--- config.mk ---
export PLATFORM = ihp-sg13g2
export DESIGN_NAME = uart_mmio_bridge
export DESIGN_NICKNAME = d
export VERILOG_FILES = /design/src/rtl/uart_mmio_bridge.sv
export SDC_FILE = /design/constraint.sdc
export NUM_CORES = 1
export LEC_CHECK = 0
export BUFFER_PORTS_ARGS = -buffer_cell sg13g2_buf_2
export CAP_MARGIN = 5
export CORE_MARGIN = 25
export CORE_UTILIZATION = 52
export CTS_CLUSTER_SIZE = 7
export DETAILED_ROUTE_END_ITERATION = 8
export GPL_TIMING_DRIVEN = 0
export PLACE_DENSITY_LB_ADDON = 0.1
export SLEW_MARGIN = 15
export SYNTH_ARGS = -nofsm -noshare
export SYNTH_HDL_FRONTEND = slang
export SYNTH_SLANG_ARGS = --single-unit
--- constraint.sdc ---
create_clock -name clk -period 1.3 [get_ports clk]
set_clock_uncertainty 0.15 [all_clocks]
set_input_delay 0.13 -clock clk [delete_from_list [all_inputs] [get_ports clk]]
set_output_delay 0.13 -clock clk [all_outputs]
set_load 0.02 [all_outputs]
--- src/rtl/uart_mmio_bridge.sv ---
// MMIO bridge between the CPU data-memory port and the UART byte interface: TX/RX FIFOs,
// status/data registers and an optional cycle counter (enabled by UART_MMIO_COUNTERS_EN).
module uart_mmio_bridge #(
    parameter int unsigned FIFO_DEPTH = 8,
    parameter int unsigned CNT_W      = 32
) (
    input  logic        clk,
    input  logic        rst_n,
    input  logic [7:0]  mmio_addr,
    input  logic [31:0] mmio_wdata,
    input  logic        mmio_we,
    input  logic        mmio_re,
    output logic [31:0] mmio_rdata,
    output logic [7:0]  tx_data,
    output logic        tx_valid,
    input  logic        tx_ready,
    input  logic [7:0]  rx_data,
    input  logic        rx_valid,
    output logic        rx_ready
);

    localparam int unsigned AW = $clog2(FIFO_DEPTH);
    localparam int unsigned CW = AW + 1;

    localparam logic [5:0] OFF_STATUS    = 6'h00;
    localparam logic [5:0] OFF_RX_DATA   = 6'h01;
    localparam logic [5:0] OFF_TX_DATA   = 6'h02;
    localparam logic [5:0] OFF_CYCLE     = 6'h04;
    localparam logic [5:0] OFF_CYCLE_RST = 6'h06;

    logic [5:0]    word;
    logic [7:0]    tx_mem [FIFO_DEPTH];
    logic [7:0]    rx_mem [FIFO_DEPTH];
    logic [AW-1:0] tx_wptr, tx_rptr, rx_wptr, rx_rptr;
    logic [CW-1:0] tx_cnt, rx_cnt;
    logic          ovf;
    logic          tx_full, tx_empty, rx_full, rx_empty;
    logic          tx_push, tx_pop, tx_drop, ovf_clr;
    logic          rx_push, rx_pop;
    logic [31:0]   rd_next;
    logic [31:0]   cycle_val;
    logic          unused_bits;

    assign word        = mmio_addr[7:2];
    assign unused_bits = ^{mmio_addr[1:0], mmio_wdata[31:8]};

    // Full/empty come from the counts registered at the start of the cycle.
    assign tx_full  = (tx_cnt == CW'(FIFO_DEPTH));
    assign tx_empty = (tx_cnt == '0);
    assign rx_full  = (rx_cnt == CW'(FIFO_DEPTH));
    assign rx_empty = (rx_cnt == '0);

    assign tx_push = mmio_we && (word == OFF_TX_DATA) && !tx_full;
    assign tx_drop = mmio_we && (word == OFF_TX_DATA) && tx_full;
    assign tx_pop  = !tx_empty && tx_ready;
    assign ovf_clr = mmio_we && (word == OFF_STATUS) && mmio_wdata[2];
    assign rx_push = rx_valid && !rx_full;
    assign rx_pop  = mmio_re && (word == OFF_RX_DATA) && !rx_empty;

    assign tx_valid = !tx_empty;
    assign tx_data  = tx_empty ? 8'h00 : tx_mem[tx_rptr];
    assign rx_ready = !rx_full;

    always_ff @(posedge clk or negedge rst_n) begin
        if (!rst_n) begin
            tx_wptr <= '0;
            tx_rptr <= '0;
            tx_cnt  <= '0;
            ovf     <= 1'b0;
        end else begin
            if (tx_push) tx_wptr <= tx_wptr + AW'(1);
            if (tx_pop)  tx_rptr <= tx_rptr + AW'(1);
            if (tx_push && !tx_pop)      tx_cnt <= tx_cnt + CW'(1);
            else if (!tx_push && tx_pop) tx_cnt <= tx_cnt - CW'(1);
            if (tx_drop)      ovf <= 1'b1;
            else if (ovf_clr) ovf <= 1'b0;
        end
    end

    always_ff @(posedge clk or negedge rst_n) begin
        if (!rst_n) begin
            rx_wptr <= '0;
            rx_rptr <= '0;
            rx_cnt  <= '0;
        end else begin
            if (rx_push) rx_wptr <= rx_wptr + AW'(1);
            if (rx_pop)  rx_rptr <= rx_rptr + AW'(1);
            if (rx_push && !rx_pop)      rx_cnt <= rx_cnt + CW'(1);
            else if (!rx_push && rx_pop) rx_cnt <= rx_cnt - CW'(1);
        end
    end

    // FIFO storage is intentionally not reset; outputs are gated by the counts.
    always_ff @(posedge clk) begin
        if (tx_push) tx_mem[tx_wptr] <= mmio_wdata[7:0];
        if (rx_push) rx_mem[rx_wptr] <= rx_data;
    end

`ifdef UART_MMIO_COUNTERS_EN
    logic [CNT_W-1:0] cycle_cnt;

    // A CYCLE_RST write wins over the increment.
    always_ff @(posedge clk or negedge rst_n) begin
        if (!rst_n) begin
            cycle_cnt <= '0;
        end else if (mmio_we && (word == OFF_CYCLE_RST)) begin
            cycle_cnt <= '0;
        end else begin
            cycle_cnt <= cycle_cnt + CNT_W'(1);
        end
    end

    assign cycle_val = 32'(cycle_cnt);
`else
    logic [CNT_W-1:0] unused_cycle;

    assign unused_cycle = '0;
    assign cycle_val    = 32'h0;
`endif

    always_comb begin
        rd_next = 32'h0;
        case (word)
            OFF_STATUS:  rd_next = {29'h0, ovf, !rx_empty, !tx_full};
            OFF_RX_DATA: rd_next = rx_empty ? 32'h0 : {24'h0, rx_mem[rx_rptr]};
            OFF_CYCLE:   rd_next = cycle_val;
            default:     rd_next = 32'h0;
        endcase
    end

    always_ff @(posedge clk or negedge rst_n) begin
        if (!rst_n) begin
            mmio_rdata <= 32'h0;
        end else if (mmio_re) begin
            mmio_rdata <= rd_next;
        end
    end

endmodule

==> results.cfg, run 1 <==
[grt]
track_usage_pct = 7.75
grt_max_degree = 17
antenna_found_initial = 0
grt_pass1_wl_mm = 39.5
grt_pass1_vias = 5463
grt-ovfl-total = 0

[timing]
slew_viol_final = 0
setup_slack_ns = -0.262
fin_crit_ns = 1.56
slew-limit-headroom_pct = 88.3
tightest_slew_ns = 0.292
fmax_mhz = 640
rsz0062_at_grt = yes
drv_fanout = 1
timing.final.crit_share_pct = 120
hold_viol_final = 0
setup_viol = 85
holdWs_ns = 0.0275

[drt]
wl_mm = 26.6
drt_iter0_drc = 313
drc = 0
routed-via-count = 5200
post_drt_wl_per_cell_um = 29.9
drt-vias-per-instance = 5.83
drtAntennaViolNets = 0
first_pass_iters = 4

[layout]
drive_above_1_share_pct = 19.1
fin_nets = 945
finalInstanceArea_um2 = 18300
antenna_cells = 0
fillers = 1028
layout_commonest_cell = dfrbpq_1
layout_common_cells = dfrbpq_1, mux2_1, tiehi
syn_to_final_growth_pct = 32.7

[power_and_ir_drop]
clockPowerShare_pct = 29.0
switching_share_pct = 20.0
irDropWorstVdd_v = 0.0114
p_int_mw = 14.5
power_frac_comb_pct = 22.3
p_switching_mw = 3.62
powerDensity_nw_per_um2 = 990
p_seq_share_pct = 48.7
p_leak_nw = 636

[floorplanning]
die_x_um = 213
rows = 42
coreArea_um2 = 25800
die_area_um2 = 45300
die-height_um = 213
taps = 0
io_pins = 96
start_util_pct = 53.5

[synthesis]
yosys_warnings = 1
avgSynthCellArea_um2 = 23.6
syn_area_um2 = 13800
ys_ff_latch = 157
synth_seq_area_share_pct = 55.8
syn_inst = 585
synth_cell_types = 33

[setup_path]
slowest_stage = dfrbpq_2
path_max_fanout = 8
criticalPathCategory = reg2out
arrival_ns = 1.28
crit_top_cell = buf_16
crit_required_ns = 1.02
max_stage_delay_ns = 0.20
crit_path_start_kind = register
cp_cell_sequence = buf_16 > buf_16 > buf_16 > mux4_1 > nand2_2 > a21oi_2 > buf_8
endpoint_kind = output port

[cts]
cts_buffer_depth = 3
clkSinkCount = 157
cts_tree = built
htreeDepth = 5
clk_pin_slew_ns = 0.03
cts_buffers = 49
clk_latency_ns = 0.37
cts-root-buf = buf_8

[run_status]
outcome = finished with violations
violations = fanout limit, setup timing

[placed_design]
routabilityCongestion = 0.508
place_ws_ns = -0.772
io_buffers = 27
placed_cell_area_um2 = 15300
place_hpwl_mm = 18.0

[flow_run]
drv_cap = 0

[worst_hold_path]
hold_path_class = in2reg
worst max-delay path: cells and delay by family (launching register included):
family | cells | cell delay (ns)
flip-flops | 1 | 0.20
AO/OA/AOI/OAI | 1 | 0.10
AND/OR/NAND/NOR | 1 | 0.07
buffers and inverters | 4 | 0.33
multiplexers | 1 | 0.20
kinds of logic (layout without fill, tap and decap cells):
| logic type | after synthesis | after routing | share of synthesized area [%] |
|---|---|---|---|
| mux | 169 | 169 | 26.9 |
| flops | 157 | 157 | 55.8 |
| buf+inv | 104 | 261 | 6.12 |
| simple gates | 103 | 103 | 7.01 |
| compound gates | 35 | 35 | 2.53 |
| xor+xnor | 15 | 15 | 1.58 |
| other cells | 2 | 152 | 0.105 |
power groups by stage:
stage	clock network (mW)	registers, mW	logic [mW]
floorplan	0	8.60	2.67
global placement	0	8.70	3.14
detailed placement	0	8.75	3.31
CTS	5.31	8.79	3.91
global route	5.53	8.91	4.28
finish	5.25	8.83	4.04
synthesized netlist by cell type:
| cell | count | share of area, % |
|---|---|---|
| a21o_1 | 1 | 0.092 |
| a21oi_1 | 18 | 1.2 |
| a221oi_1 | 3 | 0.32 |
| a22oi_1 | 6 | 0.47 |
| and2_1 | 8 | 0.53 |
| and3_1 | 4 | 0.37 |
| and4_1 | 2 | 0.21 |
| buf_1 | 56 | 2.9 |
| buf_2 | 18 | 1.2 |
| buf_4 | 8 | 0.84 |
| buf_8 | 2 | 0.34 |
| dfrbpq_1 | 157 | 56 |
| inv_1 | 19 | 0.75 |
| inv_2 | 1 | 0.053 |
| mux2_1 | 137 | 18 |
| mux4_1 | 32 | 8.8 |
| nand2_1 | 22 | 1.2 |
| nand2b_1 | 12 | 0.79 |
| nand3_1 | 10 | 0.66 |
| nand3b_1 | 2 | 0.18 |
| nand4_1 | 5 | 0.39 |
| nor2_1 | 10 | 0.53 |
| nor2b_1 | 3 | 0.20 |
| nor3_1 | 11 | 0.72 |
| nor4_1 | 7 | 0.55 |
| nor4_2 | 2 | 0.32 |
| o21ai_1 | 7 | 0.46 |
| or2_1 | 3 | 0.20 |
| or4_1 | 2 | 0.21 |
| tiehi | 1 | 0.053 |
| tielo | 1 | 0.053 |
| xnor2_1 | 12 | 1.3 |
| xor2_1 | 3 | 0.32 |
routing by layer:
| layer | wire (um) | part of all wire (%) | global-route usage (%) |
|---|---|---|---|
| Metal5 | 0 | 0 | 0 |
| Metal2 | 15200 | 57 | 20.5 |
| Metal3 | 10600 | 40 | 11.4 |
| Metal4 | 816 | 3.1 | 0.0969 |
path summary, 6_finish.rpt:
path	start	endpoint	slack [ns]	cells after the start
setup / recovery	tx_rptr[0]	tx_data[3]	-0.26	7
hold / removal	mmio_addr[5]	ovf	0.03	6
setup reg to reg	tx_cnt[1]	tx_mem[6][3]	-0.11	8
hold reg to reg	rx_mem[3][3]	rx_mem[3][3]	0.17	1
max in group asynchronous	rst_n	tx_wptr[2]	0.27	4
min in group asynchronous	rst_n	rx_cnt[3]	0.37	3
repair_timing:
item	in CTS	in global routing
hold buffers	26	1
endpoints found under the hold margin	143	1
pin swaps	6	15
gates resized for setup	97	41
endpoints found under the setup margin	158	150
setup buffers	18	23
layout make-up:
type                    instances  area (um2)  area share, %
inverters                      20         125          0.684
flip-flops and latches        157        7710           42.2
clock inverters                 3        16.3         0.0893
plain buffers                  73         889           4.86
tie cells                     152        1100           6.03
multi-input cells             322        5390           29.5
clock buffers                  49        1500           8.22
repair buffers                116        1550           8.47
sequential cells by signal, summed over array words and instances (netlist names):
name        cells
rx_mem         64
tx_mem         64
mmio_rdata      8
rx_cnt          4
tx_cnt          4
rx_rptr         3
rx_wptr         3
tx_rptr         3
tx_wptr         3
ovf             1
per-stage QoR:
| step | setup TNS [ns] | utilization [%] | cells | total power, mW |
|---|---|---|---|---|
| global placement | -18.85 | 58.7 | 762 | 11.8 |
| floorplan | 0 | - | 735 | 11.3 |
| global route | -9.52 | 71.0 | 892 | 18.7 |
| finish | -4.96 | 71.0 | 892 | 18.1 |
| detailed placement | -33.07 | 59.4 | 784 | 12.1 |
| CTS | -2.51 | 69.7 | 873 | 18.0 |
Power figures use the tool's default switching activity.
==> run 2, diff against run 1 <==
--- a/config.mk
+++ b/config.mk
@@ -12,7 +12,7 @@
 export CTS_CLUSTER_SIZE = 7
 export DETAILED_ROUTE_END_ITERATION = 8
 export GPL_TIMING_DRIVEN = 0
-export PLACE_DENSITY_LB_ADDON = 0.1
+export PLACE_DENSITY = 0.76
 export SLEW_MARGIN = 15
 export SYNTH_ARGS = -nofsm -noshare
 export SYNTH_HDL_FRONTEND = slang
==> run 2 against run 1 <==
The flow still finishes with violations (fanout limit, setup timing). Non-clock buffer count fell by 12. Wire length down 2.1%. First-iteration DRC count decreased by 31%. Cell count is 1.3% lower. Fmax is 1.4% higher. Global-route usage is 0.21 points lower. Clock power is essentially flat. Sequential power about the same. Register-to-register slack improved by 0.03 ns. Critical endpoint is now tx_data[4].
==> results.cfg, run 2 (same netlist as run 1, synthesis figures left out) <==
[drt]
wl_mm = 26.1
routed-via-count = 5141
drc = 0
drtAntennaViolNets = 0
post_drt_wl_per_cell_um = 29.7
first_pass_iters = 4
drt_iter0_drc = 217
drt-vias-per-instance = 5.84

[layout]
finalInstanceArea_um2 = 18200
drive_above_1_share_pct = 19.7
syn_to_final_growth_pct = 32.3
layout_commonest_cell = dfrbpq_1
antenna_cells = 0
fin_nets = 933
top_regs = rx_mem (64), tx_mem (64), mmio_rdata (8)
layout_common_cells = dfrbpq_1, mux2_1, tiehi

[placed_design]
io_buffers = 27
place_hpwl_mm = 17.8
routabilityCongestion = 0.532
placed_cell_area_um2 = 15300

[timing]
fmax_mhz = 649
setup_viol = 48
tightest_slew_ns = 0.257
fin_crit_ns = 1.54
fin_tns_setup_ns = -3.19
rsz0062_at_grt = yes
hold_viol_final = 0
drv_fanout = 1
slew_viol_final = 0
holdWs_ns = 0.0395
timing.final.crit_share_pct = 118
setup_slack_ns = -0.240
slew-limit-headroom_pct = 89.8

[setup_path]
cp-endpoint = tx_data[4]
ff2ff_setup_slack_ns = -0.08
crit_required_ns = 1.02
crit-reg2reg-launch = tx_cnt[1]
cp_cell_sequence = buf_16 > buf_16 > buf_16 > mux4_1 > nand2_1 > a21oi_2 > buf_2
worstRegToRegCells = 8
max_stage_delay_ns = 0.20
crit_top_cell = buf_16
crit_path_start_kind = register
endpoint_kind = output port
path_max_fanout = 8
critPathTopFamily = buffers and inverters
arrival_ns = 1.26
critPathBufInv = 4
worstSetupStartpoint = tx_rptr[0]
slowest_stage = dfrbpq_2
criticalPathCategory = reg2out
r2r-end = tx_mem[6][6]
worst-path-stages = 7

[floorplanning]
rows = 42
taps = 0
die_x_um = 213
die-height_um = 213
start_util_pct = 53.5
die_area_um2 = 45300
io_pins = 96
coreArea_um2 = 25800

[grt]
grt_pass1_vias = 5510
antenna_found_initial = 0
grt_pass1_wl_mm = 39.1
grt-ovfl-total = 0
track_usage_pct = 7.53
grt_max_degree = 17

[cts]
cts_buffers = 49
cts_tree = built
clk_pin_slew_ns = 0.03
cts-root-buf = buf_8
htreeDepth = 5
cts_buffer_depth = 3
clkSinkCount = 157
clk_latency_ns = 0.37

[run_status]
outcome = finished with violations
violations = fanout limit, setup timing

[power_and_ir_drop]
power_mw = 18.1
power_frac_comb_pct = 22.2
switching_share_pct = 19.9
p_int_mw = 14.5
p_switching_mw = 3.60
clockPowerShare_pct = 29.1
p_seq_share_pct = 48.8
irDropWorstVdd_v = 0.00875
powerDensity_nw_per_um2 = 992
p_leak_nw = 639

[worst_hold_path]
hold_path_class = in2reg
worstHoldStart = mmio_addr[3]

[flow_run]
drv_cap = 0
==> run 2: cell types whose count changed in the layout (fill, tap and decap cells not counted), moves of 3 or more <==
| cell | delta |
|---|---|
| buf_1 | -8 |
| buf_4 | +3 |
| buf_8 | -3 |
| dlygate4sd3_1 | -4 |
| nand2_1 | -4 |
| nand2_2 | +4 |
==> run 2: cell type report <==
cell class	instances	area [um2]
Sequential cell	157	7710
Buffer	72	844
Tie cell	152	1100
Clock inverter	3	16.3
Inverter	20	127
Timing Repair Buffer	105	1520
Clock buffer	49	1500
Fill cell	1034	7520
Multi-Input combinational cell	322	5410
==> run 2: timing repair <==
item,CTS,global route
resized for setup,91,46
setup buffers,13,20
hold buffers,23,0
hold endpoints to repair,141,0
pin swaps,10,22
endpoints found under the setup margin,157,147
==> run 2: how the worst min path moves through the flow <==
| stage | end | slack, ns | cells past startpoint |
|---|---|---|---|
| 2_1_floorplan | mmio_rdata[1] | 0.06 | 1 |
| 3_5_place_dp | rx_wptr[0] | 0.13 | 1 |
| 6_report | rx_cnt[2] | 0.04 | 6 |
| 5_1_grt | rx_cnt[2] | 0.06 | 6 |
| 3_3_place_gp | rx_wptr[0] | 0.13 | 1 |
| 4_1_cts | mmio_rdata[1] | -0.02 | 5 |
==> run 2: layer usage <==
layer | wire length, um | GRT usage, %
Metal2 | 14900 | 19.8
Metal5 | 24 | 0
Metal4 | 852 | 0.194
Metal3 | 10300 | 11.1
==> run 2: power by group through the flow <==
stage,clock (mW),sequential (mW),combinational (mW)
3_3_place_gp,0,8.70,3.10
6_report,5.26,8.82,4.01
2_1_floorplan,0,8.60,2.67
3_5_place_dp,0,8.76,3.30
5_1_grt,5.54,8.91,4.25
4_1_cts,5.30,8.76,3.85
==> run 2: worst register-to-register path, stage delays in order (launching register included) <==
cell	delay [ns]
dfrbpq_2	0.20
buf_8	0.09
buf_16	0.07
nand3b_1	0.17
and3_1	0.15
buf_1	0.08
nand4_1	0.04
buf_4	0.14
mux2_1	0.18
==> run 2: per-stage QoR <==
| stage | util [%] | cells | setup slack, ns |
|---|---|---|---|
| floorplan | - | 735 | 0.0180 |
| global placement | 58.7 | 762 | -0.225 |
| detailed placement | 59.4 | 784 | -0.755 |
| CTS | 69.5 | 866 | -0.323 |
| global route | 70.8 | 880 | -0.302 |
| finish | 70.8 | 880 | -0.240 |
